<file path="config.mk">
export PLATFORM = asap7
export DESIGN_NAME = exp_sum_accum
export DESIGN_NICKNAME = d
export VERILOG_FILES = /design/src/rtl/exp_sum_accum_pkg.sv /design/src/rtl/exp_sum_accum_sat_add.sv /design/src/rtl/exp_sum_accum.sv
export SDC_FILE = /design/constraint.sdc
export NUM_CORES = 1
export LEC_CHECK = 0
export BUFFER_PORTS_ARGS = -buffer_cell BUFx2_ASAP7_75t_R
export CAP_MARGIN = 20
export CORE_UTILIZATION = 60
export CORNER = BC
export DETAILED_ROUTE_END_ITERATION = 8
export HOLD_SLACK_MARGIN = 6.0
export MAX_ROUTING_LAYER = M5
export PLACE_DENSITY = 0.92
export SLEW_MARGIN = 40
export SYNTH_ARGS = -nofsm -noshare
export SYNTH_HDL_FRONTEND = slang
export SYNTH_SLANG_ARGS = --single-unit
</file>
<file path="constraint.sdc">
# times in ps, capacitances in fF
create_clock -name clk -period 770 [get_ports clk]
set_input_delay 154 -clock clk [delete_from_list [all_inputs] [get_ports clk]]
set_output_delay 154 -clock clk [all_outputs]
set_load 0.5 [all_outputs]
</file>
<file path="src/rtl/exp_sum_accum_pkg.sv">
// Shared softmax definitions: FSM state encoding and Q16.16 format constants.
package exp_sum_accum_pkg;

    typedef enum logic [1:0] {
        IDLE  = 2'd0,
        ACCUM = 2'd1,
        HOLD  = 2'd2
    } state_t;

    localparam int          FRAC_BITS = 16;
    localparam logic [31:0] ONE_Q     = 32'h0001_0000;
    localparam logic [31:0] SAT_MAX   = 32'hFFFF_FFFF;

endpackage

</file>
<file path="src/rtl/exp_sum_accum_sat_add.sv">
// Combinational unsigned saturating adder; clamps to all-ones and flags overflow.
module sat_add_u #(
    parameter int DW = 32
) (
    input  logic [DW-1:0] a,
    input  logic [DW-1:0] b,
    output logic [DW-1:0] sum,
    output logic          ovf
);

    logic [DW:0] wide;

    assign wide = {1'b0, a} + {1'b0, b};
    assign ovf  = wide[DW];
    assign sum  = wide[DW] ? {DW{1'b1}} : wide[DW-1:0];

endmodule

</file>
<file path="src/rtl/exp_sum_accum.sv">
// Streaming saturating accumulator of softmax exponent terms feeding the log unit.
//   state | meaning
//   IDLE  | no partial sum held, ready for the first term of a vector
//   ACCUM | partial sum held in acc/cnt/ovf, adding terms until in_last
//   HOLD  | out_* presented with out_valid; a new vector may start on handshake
module exp_sum_accum
    import exp_sum_accum_pkg::*;
#(
    parameter int DW    = 32,
    parameter int CNT_W = 16
) (
    input  logic             clk,
    input  logic             rst_n,
    input  logic [DW-1:0]    in_data,
    input  logic             in_valid,
    input  logic             in_last,
    output logic             in_ready,
    output logic [DW-1:0]    out_sum,
    output logic [CNT_W-1:0] out_count,
    output logic             out_ovf,
    output logic             out_zero,
    output logic             out_valid,
    input  logic             out_ready
);

    state_t           state;
    logic [DW-1:0]    acc;
    logic [CNT_W-1:0] cnt;
    logic             ovf;

    logic             accept;
    logic             hs;
    logic [DW-1:0]    add_sum;
    logic             add_ovf;
    logic             acc_ovf;
    logic [CNT_W-1:0] cnt_inc;

    // Holding a result blocks new terms only while the log unit stalls.
    assign in_ready = (state == HOLD) ? out_ready : 1'b1;
    assign accept   = in_valid && in_ready;
    assign hs       = out_valid && out_ready;

    sat_add_u #(.DW(DW)) u_add (
        .a   (acc),
        .b   (in_data),
        .sum (add_sum),
        .ovf (add_ovf)
    );

    assign acc_ovf = ovf | add_ovf;
    assign cnt_inc = (cnt == {CNT_W{1'b1}}) ? cnt : cnt + CNT_W'(1);

    always_ff @(posedge clk or negedge rst_n) begin
        if (!rst_n) begin
            state     <= IDLE;
            acc       <= '0;
            cnt       <= '0;
            ovf       <= 1'b0;
            out_sum   <= '0;
            out_count <= '0;
            out_ovf   <= 1'b0;
            out_zero  <= 1'b0;
            out_valid <= 1'b0;
        end else begin
            if (hs) begin
                out_valid <= 1'b0;
            end
            case (state)
                // In HOLD an accept implies the handshake, so both states start a vector alike.
                IDLE, HOLD: begin
                    if (accept) begin
                        if (in_last) begin
                            out_sum   <= in_data;
                            out_count <= CNT_W'(1);
                            out_ovf   <= 1'b0;
                            out_zero  <= (in_data == '0);
                            out_valid <= 1'b1;
                            state     <= HOLD;
                        end else begin
                            acc   <= in_data;
                            cnt   <= CNT_W'(1);
                            ovf   <= 1'b0;
                            state <= ACCUM;
                        end
                    end else if (hs) begin
                        state <= IDLE;
                    end
                end
                ACCUM: begin
                    if (accept) begin
                        acc <= add_sum;
                        cnt <= cnt_inc;
                        ovf <= acc_ovf;
                        if (in_last) begin
                            out_sum   <= add_sum;
                            out_count <= cnt_inc;
                            out_ovf   <= acc_ovf;
                            out_zero  <= (add_sum == '0);
                            out_valid <= 1'b1;
                            state     <= HOLD;
                        end
                    end
                end
                default: state <= IDLE;
            endcase
        end
    end

endmodule

</file>
<file path="asap7_excerpts/config.mk">
# From asap7/config.mk (excerpt)
# A value set with ?= is a default, which the design's own settings replace.
export DONT_USE_CELLS          = *x1p*_ASAP7* *xp*_ASAP7*
export DONT_USE_CELLS          += SDF* ICG*
export IO_PLACER_H             ?= M4
export IO_PLACER_V             ?= M5
export PLACE_DENSITY ?= 0.60
export MIN_ROUTING_LAYER       ?= M2
export MIN_CLK_ROUTING_LAYER   ?= M4
export MAX_ROUTING_LAYER       ?= M7
</file>
<file path="asap7_excerpts/tech.lef">
# From asap7/lef/asap7_tech_1x_201209.lef (excerpt)
LAYER M1
  TYPE ROUTING ;
  DIRECTION VERTICAL ;
  PITCH 0.036 ;
  WIDTH 0.018 ;
END M1
LAYER M2
  TYPE ROUTING ;
  DIRECTION HORIZONTAL ;
  WIDTH 0.018 ;
  PITCH 0.045 0.036 ;
END M2
LAYER M3
  TYPE ROUTING ;
  DIRECTION VERTICAL ;
  PITCH 0.036 ;
  WIDTH 0.018 ;
END M3
LAYER M4
  TYPE ROUTING ;
  DIRECTION HORIZONTAL ;
  PITCH 0.048 ;
  WIDTH 0.024 ;
END M4
LAYER M5
  TYPE ROUTING ;
  DIRECTION VERTICAL ;
  PITCH 0.048 ;
  WIDTH 0.024 ;
END M5
LAYER M6
  TYPE ROUTING ;
  DIRECTION HORIZONTAL ;
  PITCH 0.064 ;
  WIDTH 0.032 ;
END M6
LAYER M7
  TYPE ROUTING ;
  DIRECTION VERTICAL ;
  PITCH 0.064 ;
  WIDTH 0.032 ;
  TYPE ROUTING ;
  DIRECTION VERTICAL ;
END M7
# From asap7/lef/asap7sc7p5t_28_R_1x_220121a.lef (excerpt)
SITE asap7sc7p5t
  CLASS CORE ;
  SIZE 0.054 BY 0.270 ;
END asap7sc7p5t
</file>
<file path="asap7_excerpts/setRC.tcl">
# From asap7/setRC.tcl (excerpt)
# Resistance in kohm and capacitance in fF, per um of wire. Final timing uses extracted values instead.
set_layer_rc -layer M2 -resistance 4.62311E-02 -capacitance 1.84542E-01
set_layer_rc -layer M3 -resistance 3.63251E-02 -capacitance 1.53955E-01
set_layer_rc -layer M4 -resistance 2.03083E-02 -capacitance 1.89434E-01
set_layer_rc -layer M5 -resistance 1.93005E-02 -capacitance 1.71593E-01
set_layer_rc -layer M6 -resistance 1.18619E-02 -capacitance 1.76146E-01
set_layer_rc -layer M7 -resistance 1.25311E-02 -capacitance 1.47030E-01
set_wire_rc -signal -resistance 3.23151E-02 -capacitance 1.73323E-01
set_wire_rc -clock -resistance 5.13971E-02 -capacitance 1.44549E-01
</file>
<file path="asap7_excerpts/cells.lib">
/* An excerpt, not the whole library; the values are those that the flow read. Cells: for some kinds
   of gate, the type with the most total area after synthesis of run 1. It also covers part of the
   worst setup path after synthesis of run 1. Some of that path's arcs have their delay table, in
   full. Where several tables fit an arc's edges, the slowest sets its delay; tables that set no
   delay on this path are left out. Units and nominal conditions, the same in each file, are given
   once. Other cells, attributes and tables are omitted. */
/* asap7/lib/NLDM/asap7sc7p5t_AO_RVT_FF_nldm_211120.lib.gz */
library (asap7sc7p5t_AO_RVT_FF_nldm_211120) {
  delay_model : table_lookup;
  capacitive_load_unit (1,ff);
  leakage_power_unit : "1pW";
  time_unit : "1ps";
  voltage_unit : "1V";
  nom_temperature : 0;
  nom_voltage : 0.77;
  operating_conditions (PVT_0P77V_0C) {
    process : 1;
    temperature : 0;
    voltage : 0.77;
  }
  cell (AO21x1_ASAP7_75t_R) {
    area : 0.08748;
    leakage_power () {
      value : 82.0151;
    }
    pin (Y) {
      direction : output;
      function : "(A1 * A2) + (B)";
    }
    pin (A1) {
      direction : input;
      capacitance : 0.620008;
      rise_capacitance : 0.620008;
      fall_capacitance : 0.611597;
    }
    pin (A2) {
      direction : input;
      capacitance : 0.634173;
      rise_capacitance : 0.634173;
      fall_capacitance : 0.634001;
    }
    pin (B) {
      direction : input;
      capacitance : 0.634463;
      rise_capacitance : 0.626818;
      fall_capacitance : 0.634463;
    }
  }
}
/* asap7/lib/NLDM/asap7sc7p5t_INVBUF_RVT_FF_nldm_220122.lib.gz */
library (asap7sc7p5t_INVBUF_RVT_FF_nldm_211120) {
  cell (INVx1_ASAP7_75t_R) {
    area : 0.04374;
    leakage_power () {
      value : 32.6162;
    }
    pin (Y) {
      direction : output;
      function : "!A";
    }
    pin (A) {
      direction : input;
      capacitance : 0.683716;
      rise_capacitance : 0.683678;
      fall_capacitance : 0.683716;
    }
  }
}
/* asap7/lib/NLDM/asap7sc7p5t_SIMPLE_RVT_FF_nldm_211120.lib.gz */
library (asap7sc7p5t_SIMPLE_RVT_FF_nldm_250407) {
  lu_table_template (delay_template_7x7) {
    variable_1 : input_net_transition;
    variable_2 : total_output_net_capacitance;
  }
  cell (AND2x2_ASAP7_75t_R) {
    area : 0.08748;
    cell_leakage_power : 91.3895;
    leakage_power () {
      value : 91.3895;
    }
    pin (Y) {
      direction : output;
      function : "(A * B)";
    }
    pin (A) {
      direction : input;
      capacitance : 0.565527;
      rise_capacitance : 0.565527;
      fall_capacitance : 0.554236;
    }
    pin (B) {
      direction : input;
      capacitance : 0.577011;
      rise_capacitance : 0.576139;
      fall_capacitance : 0.577011;
    }
  }
  cell (AND5x1_ASAP7_75t_R) {
    area : 0.11664;
    pin (Y) {
      direction : output;
      function : "(A * B * C * D * E)";
      timing () {
        related_pin : "E";
        timing_sense : positive_unate;
        timing_type : combinational;
        cell_rise (delay_template_7x7) {
          index_1 ("5, 10, 20, 40, 80, 160, 320");
          index_2 ("5.76, 11.52, 23.04, 46.08, 92.16, 184.32, 368.64");
          values ( \
            "43.2578, 59.1709, 89.6439, 150.047, 270.696, 511.982, 994.54", \
            "43.8972, 59.8088, 90.289, 150.695, 271.353, 512.637, 995.199", \
            "44.9093, 60.8201, 91.3055, 151.713, 272.375, 513.65, 996.222", \
            "46.409, 62.3741, 92.8587, 153.265, 273.958, 515.273, 997.767", \
            "48.3382, 64.4848, 95.0437, 155.468, 276.129, 517.412, 999.794", \
            "50.8556, 67.048, 97.7565, 158.387, 279.02, 520.261, 1002.79", \
            "53.7411, 70.4502, 101.435, 162.136, 283.054, 524.286, 1006.66" \
          );
        }
      }
    }
    pin (A) {
      direction : input;
      capacitance : 0.565781;
      rise_capacitance : 0.563914;
      fall_capacitance : 0.565781;
    }
    pin (B) {
      direction : input;
      capacitance : 0.521039;
      rise_capacitance : 0.521039;
      fall_capacitance : 0.510908;
    }
    pin (C) {
      direction : input;
      capacitance : 0.519626;
      rise_capacitance : 0.519626;
      fall_capacitance : 0.508592;
    }
    pin (D) {
      direction : input;
      capacitance : 0.519304;
      rise_capacitance : 0.519304;
      fall_capacitance : 0.507665;
    }
    pin (E) {
      direction : input;
      capacitance : 0.560405;
      rise_capacitance : 0.560405;
      fall_capacitance : 0.547897;
    }
  }
  cell (MAJx2_ASAP7_75t_R) {
    area : 0.13122;
    pin (Y) {
      direction : output;
      function : "(A * B) + (A * C) + (B * C)";
      timing () {
        related_pin : "C";
        timing_sense : positive_unate;
        timing_type : combinational;
        when : "(!A * B)";
        cell_fall (delay_template_7x7) {
          index_1 ("5, 10, 20, 40, 80, 160, 320");
          index_2 ("1.44, 2.88, 5.76, 11.52, 23.04, 46.08, 92.16");
          values ( \
            "19.4787, 22.0238, 26.22, 33.548, 47.25, 74.1126, 127.639", \
            "20.8327, 23.3755, 27.5774, 34.9111, 48.6112, 75.4806, 129.027", \
            "23.2751, 25.8125, 30.0167, 37.3536, 51.0621, 77.9285, 131.46", \
            "27.2151, 29.8201, 34.1, 41.498, 55.2253, 82.0925, 135.631", \
            "32.8908, 35.6421, 40.0452, 47.5941, 61.4261, 88.3516, 141.877", \
            "41.1653, 44.1324, 48.7748, 56.5461, 70.5465, 97.4658, 151.056", \
            "53.8078, 57.1327, 62.2559, 70.4565, 84.713, 111.675, 165.274" \
          );
        }
      }
    }
    pin (A) {
      direction : input;
      capacitance : 0.660089;
      rise_capacitance : 0.660089;
      fall_capacitance : 0.659783;
    }
    pin (B) {
      direction : input;
      capacitance : 1.2507;
      rise_capacitance : 1.23965;
      fall_capacitance : 1.2507;
    }
    pin (C) {
      direction : input;
      capacitance : 1.07706;
      rise_capacitance : 1.07451;
      fall_capacitance : 1.07706;
    }
  }
  cell (XNOR2x2_ASAP7_75t_R) {
    area : 0.16038;
    cell_leakage_power : 154.365;
    leakage_power () {
      value : 154.365;
    }
    pin (Y) {
      direction : output;
      function : "(A * B) + (!A * !B)";
      timing () {
        related_pin : "B";
        timing_sense : non_unate;
        timing_type : combinational;
        cell_rise (delay_template_7x7) {
          index_1 ("5, 10, 20, 40, 80, 160, 320");
          index_2 ("1.44, 2.88, 5.76, 11.52, 23.04, 46.08, 92.16");
          values ( \
            "20.2804, 22.5535, 26.6155, 34.3538, 49.5949, 79.9903, 140.713", \
            "21.748, 24.0141, 28.081, 35.8203, 51.0566, 81.4498, 142.173", \
            "24.3823, 26.647, 30.717, 38.4573, 53.7024, 84.1071, 144.818", \
            "27.984, 30.251, 34.3231, 42.0639, 57.2969, 87.6904, 148.423", \
            "33.1852, 35.4639, 39.5367, 47.2814, 62.5536, 92.9038, 153.617", \
            "40.6356, 42.9341, 47.0218, 54.7773, 70.0252, 100.459, 161.107", \
            "51.6216, 53.9281, 58.0407, 65.8239, 81.1063, 111.496, 172.279" \
          );
        }
      }
    }
    pin (A) {
      direction : input;
      capacitance : 1.08224;
      rise_capacitance : 1.07583;
      fall_capacitance : 1.08224;
    }
    pin (B) {
      direction : input;
      capacitance : 1.01434;
      rise_capacitance : 1.01434;
      fall_capacitance : 0.918217;
    }
  }
}
/* asap7/lib/NLDM/asap7sc7p5t_SEQ_RVT_FF_nldm_220123.lib */
library (asap7sc7p5t_SEQ_RVT_FF_nldm_220123) {
  cell (DFFASRHQNx1_ASAP7_75t_R) {
    area : 0.37908;
    leakage_power () {
      value : 190.671;
    }
    pin (QN) {
      direction : output;
      function : "IQN";
    }
    pin (CLK) {
      direction : input;
      capacitance : 0.503152;
      rise_capacitance : 0.503152;
      fall_capacitance : 0.502958;
    }
    pin (D) {
      direction : input;
      capacitance : 0.623429;
      rise_capacitance : 0.623429;
      fall_capacitance : 0.620511;
    }
    pin (RESETN) {
      direction : input;
      capacitance : 0.802909;
      rise_capacitance : 0.802909;
      fall_capacitance : 0.800303;
    }
    pin (SETN) {
      direction : input;
      capacitance : 1.16446;
      rise_capacitance : 1.16211;
      fall_capacitance : 1.16446;
    }
    ff (IQN,IQNN) {
      clear : "!SETN";
      clocked_on : "CLK";
      next_state : "!D";
      preset : "!RESETN";
    }
  }
}
</file>
# [Yosys cells after proc, flatten, opt, wreduce, memory -nomap -nowiden]
# Index checks and enable logic that the tools add are counted.
# W data, S select, Z words.
[totals] word_cells=77 regBits=102 input_bits=37
[op_classes] reduce_logical=11 add_sub_neg=2 bitwise=1 n_eq_ne=9 mux=45
[ops] operator="$mux W32" count=8
[ops] operator="$mux W16" count=8
[ops] operator="$pmux W32 S2" count=2
[ops] operator="$logic_not A32 Y1" count=2
[ops] operator="$pmux W16 S2" count=2
[ops] operator="$add A32 B32 Y33" count=1
[ops] operator="$add A16 B1 Y16 const B" count=1
[ops] operator="$eq A16 B16 Y1 const B" count=1
[ops] operator="$mux W1" count=16
[ops] operator="$mux W2" count=5
[ops] operator="$ne A2 B2 Y1 const B" count=5
[ops] operator="$pmux W1 S2" count=3
[ops] operator="$reduce_and A5 Y1" count=1
[ops] operator="$pmux W2 S2" count=1
[ops] operator="$reduce_and A4 Y1" count=1
[ops] operator="$ne A3 B3 Y1 const B" count=1
[ops] operator="$reduce_and A3 Y1" count=1
[ops] operator="$reduce_or A3 Y1" count=1
[ops] operator="$eq A2 B1 Y1 const B" count=1
[ops] operator="$eq A2 B2 Y1 const B" count=1
[ops] operator="$logic_and A1 B1 Y1" count=2
[ops] operator="$logic_not A2 Y1" count=1
[ops] operator="$reduce_bool A2 Y1" count=1
[ops] operator="$reduce_or A2 Y1" count=1
[ops] operator="$or A1 B1 Y1" count=1

# [Depth between registers and ports, before layout]
# Gate-level depths: netlist of run 1.
[depth] word_depth=6 depth_mapped=15 ltp_nobuf=13

# [Modules after synthesis]
# From an unflattened synthesis of run 1, not the netlist that was laid out.
[hier_totals] cells_unflattened=877 hier_area_um2=115.780
[modules_own_cells] module="exp_sum_accum" cells_each=569 area_per_inst_um2=79.592 instances=1 seq_area_each_um2=38.666
[modules_own_cells] module="sat_add_u" cells_each=308 area_per_inst_um2=36.188 instances=1 seq_area_each_um2=0.000

# [Least setup slack after synthesis of run 1]
# No wires, ideal clock.
[synth_timing] path_kind="input to register" from="input port in_data[0]" to="register out_zero" cell_stages=14 arrival_ps=463.5 setup_slack_ps=291.9 cell_sequence="INVx2 OR2x2 BUFx2 FAx1 MAJx2 OA211x2 AO221x2 AO221x2 XNOR2x2 AND5x1 AND5x1 AND5x1 AND5x1 AO21x2"
[synth_between] elab_chain_len=6 elab_cells_between_ends=9
[synth_rtl] item="start, declared" line_no="exp_sum_accum.sv:14" rtl="input logic [DW-1:0] in_data,"
[synth_rtl] item="$add A32 B32 Y33" line_no="exp_sum_accum_sat_add.sv:13" rtl="assign wide = {1'b0, a} + {1'b0, b};"
[synth_rtl] item="$mux W32" line_no="exp_sum_accum_sat_add.sv:15" rtl="assign sum = wide[DW] ? {DW{1'b1}} : wide[DW-1:0];"
[synth_rtl] item="$logic_not A32 Y1" line_no="exp_sum_accum.sv:98" rtl="out_zero <= (add_sum == '0);"
[synth_rtl] item="$mux W1" line_no="exp_sum_accum.sv:94" rtl="if (in_last) begin"
[synth_rtl] item="$mux W1" line_no="exp_sum_accum.sv:90" rtl="if (accept) begin"
[synth_rtl] item="$pmux W1 S2 *" line_no="exp_sum_accum.sv:68" rtl="case (state)"
[synth_rtl] item="end signal, assigned" line_no="exp_sum_accum.sv:76" rtl="out_zero <= (in_data == '0);"
[synth_rtl] item="end signal, assigned" line_no="exp_sum_accum.sv:98"
[synth_rtl] item="end, declared" line_no="exp_sum_accum.sv:21" rtl="output logic out_zero,"
# Mark *: on every way between the ends. The rest lies on a longest branch, timed or not. The select of a mux whose other input is x is not followed.
# A chain may end at the register's enable or synchronous reset.

# [Worst setup path in the final report of run 1]
[layout_timing] from="input port in_data[0]" to="register out_sum[22]"
[layout_between] elab_chain_len=5
[layout_rtl] item="$add A32 B32 Y33" line_no="exp_sum_accum_sat_add.sv:13"
[layout_rtl] item="$mux W32" line_no="exp_sum_accum_sat_add.sv:15"
[layout_rtl] item="$mux W32" line_no="exp_sum_accum.sv:94"
[layout_rtl] item="$mux W32" line_no="exp_sum_accum.sv:90"
[layout_rtl] item="$pmux W32 S2" line_no="exp_sum_accum.sv:68"
[layout_rtl] item="end signal, assigned" line_no="exp_sum_accum.sv:73" rtl="out_sum <= in_data;"
[layout_rtl] item="end signal, assigned" line_no="exp_sum_accum.sv:95" rtl="out_sum <= add_sum;"
[layout_rtl] item="end, declared" line_no="exp_sum_accum.sv:18" rtl="output logic [DW-1:0] out_sum,"
# Every way passes these cells. The select of a mux whose other input is x is not followed.

# [Use of the excerpt's cells after synthesis of run 1]
[synth_cell_usage] lib_cell="DFFASRHQNx1" count=102 area_um2=38.666
[synth_cell_usage] lib_cell="AO21x1" count=122 area_um2=10.673
[synth_cell_usage] lib_cell="AND2x2" count=116 area_um2=10.148
[synth_cell_usage] lib_cell="XNOR2x2" count=55 area_um2=8.821
[synth_cell_usage] lib_cell="INVx1" count=100 area_um2=4.374
[synth_cell_usage] lib_cell="MAJx2" count=18 area_um2=2.362
[synth_cell_usage] lib_cell="AND5x1" count=4 area_um2=0.467
[synth_cell_usage] lib_cell="other types (39)" count=390 area_um2=42.253
[synth_cell_usage] lib_cell="all cells" count=907 area_um2=117.763

# [Slew, load and delay along the worst setup path after synthesis of run 1]
# No wires, ideal clock.
[synth_path_start] path_kind="input to register" input_arrival_ps=154.0
[synth_arcs] lib_cell="INVx2" pins="A to Y" edges="fall to rise" input_slew_ps=0.0 load_fF=2.88 arc_delay_ps=5.1
[synth_arcs] lib_cell="OR2x2" pins="B to Y" edges="rise to rise" input_slew_ps=8.9 load_fF=0.58 arc_delay_ps=13.3
[synth_arcs] lib_cell="BUFx2" pins="A to Y" edges="rise to rise" input_slew_ps=6.3 load_fF=3.43 arc_delay_ps=16.3
[synth_arcs] lib_cell="FAx1" pins="CI to CON" edges="rise to fall" input_slew_ps=13.3 load_fF=2.00 arc_delay_ps=18.8
[synth_arcs] lib_cell="MAJx2" pins="C to Y" edges="fall to fall" input_slew_ps=33.1 load_fF=1.87 arc_delay_ps=26.6
[synth_arcs] lib_cell="OA211x2" pins="A2 to Y" edges="fall to fall" input_slew_ps=9.9 load_fF=0.52 arc_delay_ps=21.8
[synth_arcs] lib_cell="AO221x2" pins="A1 to Y" edges="fall to fall" input_slew_ps=8.9 load_fF=2.57 arc_delay_ps=28.2
[synth_arcs] lib_cell="AO221x2" pins="B1 to Y" edges="fall to fall" input_slew_ps=13.3 load_fF=2.39 arc_delay_ps=27.7
[synth_arcs] lib_cell="XNOR2x2" pins="B to Y" edges="fall to rise" input_slew_ps=12.8 load_fF=1.65 arc_delay_ps=22.8
[synth_arcs] lib_cell="AND5x1" pins="A to Y" edges="rise to rise" input_slew_ps=9.6 load_fF=0.56 arc_delay_ps=25.4
[synth_arcs] lib_cell="AND5x1" pins="E to Y" edges="rise to rise" input_slew_ps=11.4 load_fF=0.52 arc_delay_ps=29.6
[synth_arcs] lib_cell="AND5x1" pins="D to Y" edges="rise to rise" input_slew_ps=11.2 load_fF=0.52 arc_delay_ps=29.3
[synth_arcs] lib_cell="AND5x1" pins="C to Y" edges="rise to rise" input_slew_ps=11.2 load_fF=0.64 arc_delay_ps=28.9
[synth_arcs] lib_cell="AO21x2" pins="A2 to Y" edges="rise to rise" input_slew_ps=11.8 load_fF=0.62 arc_delay_ps=15.6
[synth_capture] arrival_ps=463.5 required_time_ps=755.4 setup_slack_ps=291.9

==> results of run 1 <==
power breakdown:
group	internal [mW]	switching, mW	leakage (nW)
sequential	0.256	0.0547	11.5
combinational	0.408	0.369	59.6
clock	0.0404	0.0880	1.57
worst reg2reg max path, delay by kind of cell, from the launching register on:
kind,cells,stage delay [ps]
compound gates,7,176
flops,1,60
fa+ha+maj,2,50
simple gates,3,132
cell families (layout without fill, tap and decap cells):
group                    after synthesis  in the layout
buffers and inverters                145            211
adder cells (fa/ha/maj)               19             19
other                                  1            102
AO/OA/AOI/OAI                        303            303
AND/OR/NAND/NOR                      266            266
XOR/XNOR                              71             71
flip-flops                           102            102
cell type report:
cell class,count,area share
clock inverters,7,0.0146
tie cells,102,0.0339
multi-input cells,659,0.542
clock buffers,9,0.00698
well taps,102,0.0226
repair buffers,92,0.0514
inverters,103,0.0348
flip-flops and latches,102,0.294
per-layer routing:
layer,GRT usage,vias to the layer above
M2,0.288,4997
M5,0.0348,0
M1,-,3327
M7,-,-
M3,0.255,716
M6,-,0
M4,0.0218,87
path summary, 6_finish.rpt:
kind | from | to | slack [ps] | cells past startpoint
max | in_data[0] | out_sum[22] | 275 | 14
min reg2reg | out_count[13] | out_count[13] | 39 | 1
min in group asynchronous | rst_n | acc[17] | 120 | 1
max in group asynchronous | rst_n | cnt[3] | 529 | 2
min | out_count[13] | out_count[13] | 39 | 1
max reg2reg | acc[0] | out_sum[22] | 338 | 12
stage by stage:
| step | area (µm²) | worst slack (ps) | hold WS [ps] | power [mW] |
|---|---|---|---|---|
| 6_report | 132 | 275 | 38.8 | 1.22 |
| 5_1_grt | 132 | 271 | 39.6 | 1.25 |
| 4_1_cts | 132 | 290 | 38.7 | 1.21 |
| 3_5_place_dp | 129 | 237 | 38.1 | 1.08 |
| 3_3_place_gp | 129 | 241 | 37.7 | 1.07 |
| 2_1_floorplan | 122 | 292 | 36.9 | 0.985 |
Yosys cell counts (2+ instances only):
cell type      n  area, µm²
NOR2x1        17       1.49
OR3x1         20       1.75
OA31x2         4      0.875
XNOR2x2       55       8.82
BUFx3          2      0.175
AOI221x1       2      0.408
OAI21x1       26       3.03
INVx1        100       4.37
AOI22x1        4      0.583
AND5x1         4      0.467
AND3x1        34       2.97
AND2x2       116       10.1
BUFx6f         2      0.292
OA22x2         4      0.583
OR4x1          6      0.612
AOI211x1       5      0.875
AOI21x1       38       4.43
OA21x2        41       4.18
AO21x1       122       10.7
XNOR2x1        2      0.350
AO21x2         5      0.510
AO32x1         5      0.583
DFFASRHQNx1  102       38.7
NAND2x1       27       2.36
XOR2x2        13       2.08
OA211x2       23       2.68
AO221x1        9       1.31
OR2x2         19       1.66
BUFx2         38       2.77
AND4x1        10       1.02
MAJx2         18       2.36
INVx2          2      0.117
AO22x1         3      0.394
OR5x1          6      0.700
OR3x2          4      0.408
AO221x2        2      0.321
OAI22x1        8       1.17
flip-flops by register name, indices dropped and copies added (netlist names):
name and flops:
acc 32, out_sum 32, cnt 16, out_count 16, state 2, out_ovf 1, out_valid 1, out_zero 1
ovf 1
==> summary.txt, run 1 <==
Pwr
  – Worst VDD drop: 3.27 mV
  – Pwr/cell area: 9250 nW/µm²
  – Cell leakage power: about 73 nW

Worst setup path
  – Element type at the critical path end: register
  – CP Cell Sequence: BUFx2 -> INVx2 -> OR2x2 -> FAx1 -> MAJx2 -> OA211x2 -> AO221x2 -> AO221x2 -> AOI221x1 -> OA21x2 -> NAND2x1 -> OR3x1 -> OA21x2 -> AO21x1
  – CP bufs+invs: 2
  – Worst Path Required: 808 ps
  – Critical-path top delay cell: NAND2x1
  – Crit path launch type: primary input
  – Crit Path Max Fanout: 30
  – Crit path largest cell delay: 67 ps
  – CP delay by family, top: compound AO/OA/AOI/OAI gates
  – Kind of critical path: primary input to register
  – Arrival time of the worst setup path: 533 ps

Synth
  – Main synth FF type: DFFASRHQNx1
  – XOR/XNOR Fraction of Synth Area: 0.0971
  – Ys Warns: 1
  – Seq/Total Area, Yosys: 0.328
  – Compound-gate portion of the synthesized area: 0.280
  – Cell variety after synth: 46
  – Post-synthesis cell count: a little over 900
  – Post-synthesis simple-gate area fraction: 0.206
  – Syn Area/Cell: about 0.13 µm²
  – Netlist Area Pre-Place: 118 µm²
  – Largest family of logic cells by synthesized area: compound AO/OA/AOI/OAI gates
  – Adder-Cell Fraction of Synth Area: 0.0218
  – Async set-or-reset flop fraction in the synthesized netlist: 1.00
  – Synthesis-stage register bit count: 102

Die
  – Starting Density: 0.614
  – Die height: 16.0 µm
  – DIE AREA: 256 µm²
  – Core area: 192 µm²
  – I/O pins: a little under 90
  – Die Wd: 16.0 µm
  – Row count: between 50 and 60

Timing
  – Slew Limit Fails: 0
  – Max-slew headroom: 0.405
  – Min cycle time layout: 495 ps
  – RSZ-0062 raised after global routing: false
  – Skew final: 5.11 ps
  – Final Setup Violations: 0
  – Final Cycle Share: 0.643
  – Worst-margin pin slew: 190 ps
  – Fmax: ~2.0 GHz
  – Final hold violations: 0
  – Total negative slack: 0 ps

Finish
  – ANT cells: 0
  – Final nets: approximately 1.1k
  – Storage cell area: 38.7 µm²
  – Finished Core Util: 0.686
  – Fillers: 978
  – Multi-input logic area: 71.2 µm²
  – Most frequent cells in the layout: AO21x1 (122), AND2x2 (116), DFFASRHQNx1 (102), TIEHIx1 (102), INVx1 (100)
  – Commonest non-fill, non-tap cell in the layout: AO21x1
  – Non-Filler Instances: 1176
  – Share of cells above drive strength 1: 0.390
  – Syn-to-layout area delta: 11.7%

Global route
  – Global-route wire length before repair: 4.15 mm
  – GRT overflow: 0
  – Total track usage: 0.160
  – Largest net degree at the start of global routing: 63
  – Vias in the first global route: 8193

CTS
  – CTS tree: done
  – CTS resizes: 0
  – Root buf cell: BUFx4
  – Worst-path clk slew: 28 ps
  – Clk sinks: 102
  – Hold_buf cts: 0
  – Clk Latency, worst-skew pair: 53 ps
  – CTS H-tree depth: 3
  – CTS Buf Count: 9
  – Clock Tree Buf Depth: 2
  – Setup repair bufs after CTS: 0

Routing
  – WL M3: around 1.3 mm
  – WL M2: 910 µm
  – Final wirelength: 2.65 mm
  – Drt first pass iters: 4
  – Number of vias per cell: 7.76
  – Highest Signal Layer: M5
  – ANT nets after route: 0
  – DR WL M4: 310 µm
  – Vias: 9127
  – Drc violations: 0
  – DRT iter0 DRCs: 229
  – WL per Instance: 2.25 µm

Job
  – Max_cap viols: 0

Place
  – Post-DP HPWL: 1.96 mm
  – Cells after DPL: 1160
  – Number of port buffers: 88
  – Gpl congestion: 0.701

Min path
  – Hold crit path type: register to register

Run status
  – Status: finished, final reports clean
Power figures use the tool's default switching activity.
==> run 2: changes to the inputs <==
--- a/config.mk
+++ b/config.mk
@@ -7,12 +7,12 @@
 export LEC_CHECK = 0
 export BUFFER_PORTS_ARGS = -buffer_cell BUFx2_ASAP7_75t_R
 export CAP_MARGIN = 20
-export CORE_UTILIZATION = 60
+export CORE_UTILIZATION = 55
 export CORNER = BC
 export DETAILED_ROUTE_END_ITERATION = 8
 export HOLD_SLACK_MARGIN = 6.0
 export MAX_ROUTING_LAYER = M5
-export PLACE_DENSITY = 0.92
+export PLACE_DENSITY = 0.9
 export SLEW_MARGIN = 40
 export SYNTH_ARGS = -nofsm -noshare
 export SYNTH_HDL_FRONTEND = slang
==> constraint.sdc (replaced) <==
# times in ps, capacitances in fF
create_clock -name clk -period 440 [get_ports clk]
set_input_delay 88 -clock clk [delete_from_list [all_inputs] [get_ports clk]]
set_output_delay 88 -clock clk [all_outputs]
set_load 0.5 [all_outputs]
==> run 2 against run 1 <==
Total power up 76%. Clock power up 79%. Largest power group unchanged. Largest cell class unchanged. Routed wire length down 0.11%. Critical path type is now register to register. Count of clock-buffer cells in the layout unchanged. Highest routed layer unchanged.
==> summary.txt, run 2 (synthesized netlist as in run 1, its figures left out) <==
Timing
  – Skew final: 7.37 ps
  – Final Cycle Share: 0.869
  – Max-slew headroom: 0.478
  – Final setup margin: 57.4 ps
  – RSZ-0062 raised after global routing: false
  – Min cycle time layout: 383 ps
  – Final Setup Violations: 0
  – Fmax: 2.61 GHz
  – Worst-margin pin slew: 167 ps
  – Total negative slack: 0 ps
  – Slew Limit Fails: 0
  – WHS: roughly 24 ps
  – Final hold violations: 0

Worst setup path
  – Crit path launch type: register
  – Worst Path Required: 481 ps
  – Crit-path most repeated cell: AND5x1
  – Kind of critical path: register to register
  – Crit path largest cell delay: 58 ps
  – Element type at the critical path end: register
  – FF-to-FF path depth: 12
  – CP Cell Sequence: OR2x2 -> FAx1 -> MAJx2 -> OA211x2 -> AO221x2 -> AO221x2 -> XNOR2x2 -> AND5x1 -> AND5x1 -> AND5x1 -> AND5x1 -> AO21x2
  – Critical-path top delay cell: DFFASRHQNx1
  – CP bufs+invs: 0
  – CP delay by family, top: simple AND/OR/NAND/NOR gates
  – Arrival time of the worst setup path: roughly 420 ps
  – Crit Path Max Fanout: 5
  – Critical path depth in cells: 12

Pwr
  – Worst VDD drop: roughly 4.8 mV
  – Cell leakage power: 74.1 nW
  – Pwr/cell area: 16100 nW/µm²
  – Pwr Total: 2.14 mW

Global route
  – Total track usage: 0.149
  – GRT overflow: 0
  – Vias in the first global route: 8332
  – Largest net degree at the start of global routing: 48
  – Global-route wire length before repair: 4.16 mm

Finish
  – Fillers: around 1.1k
  – Share of cells above drive strength 1: 0.395
  – Most frequent cells in the layout: AO21x1 (122), AND2x2 (116), DFFASRHQNx1 (102), TIEHIx1 (102), INVx1 (100)
  – Final nets: 1115
  – Top flop regs: acc: 32 flops, out_sum: 32 flops
  – ANT cells: 0
  – Syn-to-layout area delta: 13.0%
  – Commonest non-fill, non-tap cell in the layout: AO21x1

Job
  – Max_cap viols: 0

CTS
  – Root buf cell: BUFx4
  – Clk Latency, worst-skew pair: 58 ps
  – Clk sinks: between 100 and 150
  – CTS resizes: 0
  – Clock Tree Buf Depth: 2
  – Hold_buf cts: 0
  – CTS H-tree depth: 3
  – Setup repair bufs after CTS: 0
  – Worst-path clk slew: 28 ps
  – CTS Buf Count: 9
  – CTS tree: done

Place
  – Gpl congestion: 0.725
  – Post-DP HPWL: between 1.5 and 2 mm
  – Number of port buffers: 88
  – Pre-CTS setup slack: 6.35 ps

Die
  – Die Wd: 16.6 µm
  – Starting Density: 0.564
  – Core area: 209 µm²
  – Die height: roughly 17 µm
  – DIE AREA: 277 µm²
  – Row count: 53
  – I/O pins: 89

Routing
  – Vias: between 9k and 10k
  – Final wirelength: 2.65 mm
  – Number of vias per cell: between 7 and 8
  – Drc violations: 0
  – Drt first pass iters: 4
  – ANT nets after route: 0
  – DRT iter0 DRCs: 243
  – WL per Instance: 2.23 µm

Run status
  – Status: finished, final reports clean

Min path
  – Hold crit path type: primary input to asynchronous set/reset pin
[run 2: through the flow]
step                utilization  instance area (µm²)  instances
floorplan                     -                  122       1008
global placement          0.621                  130       1170
detailed placement        0.621                  130       1170
CTS                       0.635                  132       1186
global route              0.638                  133       1188
finish                    0.638                  133       1188
[run 2: worst paths after layout]
| kind | startpoint | slack [ps] | to |
|---|---|---|---|
| hold reg to reg | out_valid | 39 | out_valid |
| max in group asynchronous | rst_n | 317 | acc[8] |
| setup reg to reg | acc[0] | 57 | out_zero |
| hold / removal | rst_n | 24 | out_sum[15] |
| setup / recovery | acc[0] | 57 | out_zero |
| min in group clk | out_valid | 39 | out_valid |
[run 2: layout make-up]
class,count,area (µm²),area share
Multi-Input combinational cell,659,71.2,0.535
Sequential cell,102,38.7,0.291
Timing Repair Buffer,100,8.16,0.0613
Inverter,103,4.58,0.0344
Tie cell,102,4.46,0.0335
Tap cell,106,3.09,0.0232
Clock inverter,7,1.98,0.0149
Clock buffer,9,0.919,0.00690
[run 2: routing by layer]
layer | routed length [µm] | global-route usage
M2 | 924 | 0.263
M3 | 1320 | 0.235
M4 | 300 | 0.0279
M5 | 102 | 0.0321
M6 | 0 | -
M7 | 0 | -
[run 2: where the power goes]
group	internal, mW	switching (mW)
Clock	0.0713	0.157
Combinational	0.725	0.647
Sequential	0.448	0.0935
Total	1.24	0.898
==> run 3: changes to the inputs <==
--- a/config.mk
+++ b/config.mk
@@ -7,12 +7,14 @@
 export LEC_CHECK = 0
 export BUFFER_PORTS_ARGS = -buffer_cell BUFx2_ASAP7_75t_R
 export CAP_MARGIN = 20
-export CORE_UTILIZATION = 55
+export CORE_MARGIN = 1
+export CORE_UTILIZATION = 35
 export CORNER = BC
+export CTS_BUF_LIST = BUFx4_ASAP7_75t_R BUFx8_ASAP7_75t_R
 export DETAILED_ROUTE_END_ITERATION = 8
 export HOLD_SLACK_MARGIN = 6.0
 export MAX_ROUTING_LAYER = M5
-export PLACE_DENSITY = 0.9
+export PLACE_DENSITY = 0.66
 export SLEW_MARGIN = 40
 export SYNTH_ARGS = -nofsm -noshare
 export SYNTH_HDL_FRONTEND = slang
==> run 3 against run 2 <==
Sequential share of layout area up 0.067 points. Total power down 0.70%. Fmax up 0.56%. Hold slack better by 15 ps. Die area up 50%. Global-route usage down 4.0 points. Core utilization down 24 points. Count of clock-buffer cells in the layout up 2. Sequential cell count unchanged. Critical path type is now primary input to register. Largest cell class unchanged.
==> summary.txt, run 3 (synthesized netlist as in run 1, its figures left out) <==
CTS
  – CTS H-tree depth: 3
  – Clk Latency, worst-skew pair: 53 ps
  – Worst-path clk slew: 25 ps
  – CTS tree: done
  – CTS Buf Count: 9
  – Clk sinks: about 100
  – CTS resizes: 0
  – Clock Tree Buf Depth: 2
  – Root buf cell: BUFx4
  – Hold_buf cts: 0
  – Setup repair bufs after CTS: 0

Finish
  – Syn-to-layout area delta: 12.8%
  – Fillers: between 1.5k and 2k
  – Final nets: ~1.1k
  – Share of cells above drive strength 1: 0.394
  – Non-Filler Instances: 1214
  – Most frequent cells in the layout: AO21x1 (122), AND2x2 (116), DFFASRHQNx1 (102), TIEHIx1 (102), INVx1 (100)
  – Commonest non-fill, non-tap cell in the layout: AO21x1
  – ANT cells: 0
  – Top flop regs: acc: 32 flops, out_sum: 32 flops

Routing
  – Drt first pass iters: 4
  – Vias: about 8.9k
  – Number of vias per cell: approximately 7.3
  – Final wirelength: approximately 2.8 mm
  – DRT iter0 DRCs: 191
  – WL per Instance: 2.34 µm
  – Drc violations: 0
  – ANT nets after route: 0

Die
  – Die Wd: 20.3 µm
  – I/O pins: between 80 and 90
  – Die height: approximately 20 µm
  – Core area: 331 µm²
  – Starting Density: 0.356
  – DIE AREA: 414 µm²
  – Row count: 67

Global route
  – Total track usage: 0.108
  – Vias in the first global route: between 8k and 9k
  – Largest net degree at the start of global routing: around 100
  – GRT overflow: 0
  – Global-route wire length before repair: 4.36 mm

Timing
  – Max-slew headroom: 0.526
  – Fmax: 2.63 GHz
  – RSZ-0062 raised after global routing: false
  – Final hold violations: 0
  – Worst-margin pin slew: between 150 and 200 ps
  – Min cycle time layout: 380 ps
  – Final Cycle Share: 0.865
  – Final Setup Violations: 0
  – Skew final: between 5 and 6 ps
  – Total negative slack: 0 ps
  – Slew Limit Fails: 0

Job
  – Max_cap viols: 0

Pwr
  – Pwr/cell area: 16000 nW/µm²
  – Worst VDD drop: between 3 and 4 mV
  – Cell leakage power: 73.5 nW

Worst setup path
  – R2r startpoint: acc[0]
  – Element type at the critical path end: register
  – Setup slack, reg-to-reg: a little over 60 ps
  – Kind of critical path: primary input to register
  – Crit path launch type: primary input
  – Crit Path Max Fanout: 4
  – Arrival time of the worst setup path: 419 ps
  – FF-to-FF path depth: 12
  – CP delay by family, top: simple AND/OR/NAND/NOR gates
  – Critical-path top delay cell: AND5x1
  – CP Cell Sequence: BUFx2 -> INVx2 -> OR2x2 -> FAx1 -> MAJx2 -> OA211x2 -> AO221x2 -> AO221x2 -> XNOR2x2 -> AND5x1 -> AND5x1 -> AND5x1 -> AND5x1 -> AO21x2
  – Worst Path Required: 479 ps
  – Worst setup path end: out_zero
  – Crit-path most repeated cell: AND5x1
  – Worst Setup SP: in_data[0]
  – R2R Path End: out_zero
  – Critical path depth in cells: 14
  – Crit path largest cell delay: 31 ps
  – CP bufs+invs: 2

Min path
  – Hold crit path type: register to register

Place
  – Gpl congestion: 0.643
  – Number of port buffers: 88
  – Cells after DPL: 1197
  – Post-DP HPWL: 2.13 mm

Run status
  – Status: finished, final reports clean
==> run 3: changes by cell type in the layout (fill, tap and decap cells not counted) <==
cell / delta
BUFx16f: -1
BUFx6f: -1
INVx11: -1
CKINVDCx6p67: -1
INVx5: +2
BUFx8: +2
CKINVDCx10: -1
CKINVDCx8: -1
==> run 3: layout make-up <==
cell class | count | area [µm²] | area share
multi-input cells | 659 | 71.2 | 0.536
flip-flops and latches | 102 | 38.7 | 0.291
repair buffers | 98 | 7.70 | 0.0580
inverters | 103 | 4.58 | 0.0345
tie cells | 102 | 4.46 | 0.0336
well taps | 134 | 3.91 | 0.0294
clock buffers | 11 | 1.27 | 0.00955
clock inverters | 5 | 0.977 | 0.00736
==> run 3: through the flow <==
stage | instance area [µm²] | hold WS, ps | power (mW) | worst slack [ps] | util
4_1_cts | 132 | 39.0 | 2.13 | 62.2 | 0.400
3_3_place_gp | 130 | 38.3 | 1.91 | 9.91 | 0.393
5_1_grt | 133 | 38.3 | 2.20 | 53.6 | 0.401
6_report | 133 | 38.9 | 2.13 | 59.6 | 0.401
2_1_floorplan | 122 | 36.9 | 1.72 | 27.9 | -
3_5_place_dp | 130 | 38.6 | 1.92 | 7.97 | 0.393
==> run 3: worst min path at each step <==
stage          cells after the start     startpoint             to  slack, ps
6_report                           1  out_count[13]  out_count[13]         39
5_1_grt                            2      out_ready      out_valid         38
4_1_cts                            1      out_valid      out_valid         39
3_5_place_dp                       1   out_count[4]   out_count[4]         39
3_3_place_gp                       1      out_valid      out_valid         38
2_1_floorplan                      1  out_count[13]  out_count[13]         37
==> run 3: metal layers <==
layer / global-route usage / up-vias / wire length, µm
M1: - / 3339 / -
M5: 0.0209 / 0 / 90
M7: - / - / 0
M2: 0.197 / 5018 / 1130
M4: 0.0187 / 61 / 230
M6: - / 0 / 0
M3: 0.168 / 466 / 1390
==> run 3: power by group <==
group,total [mW],switching (mW),leakage [nW],internal (mW)
Clock,0.214,0.134,1.44,0.0805
Sequential,0.542,0.0941,11.5,0.448
Combinational,1.37,0.648,60.6,0.723
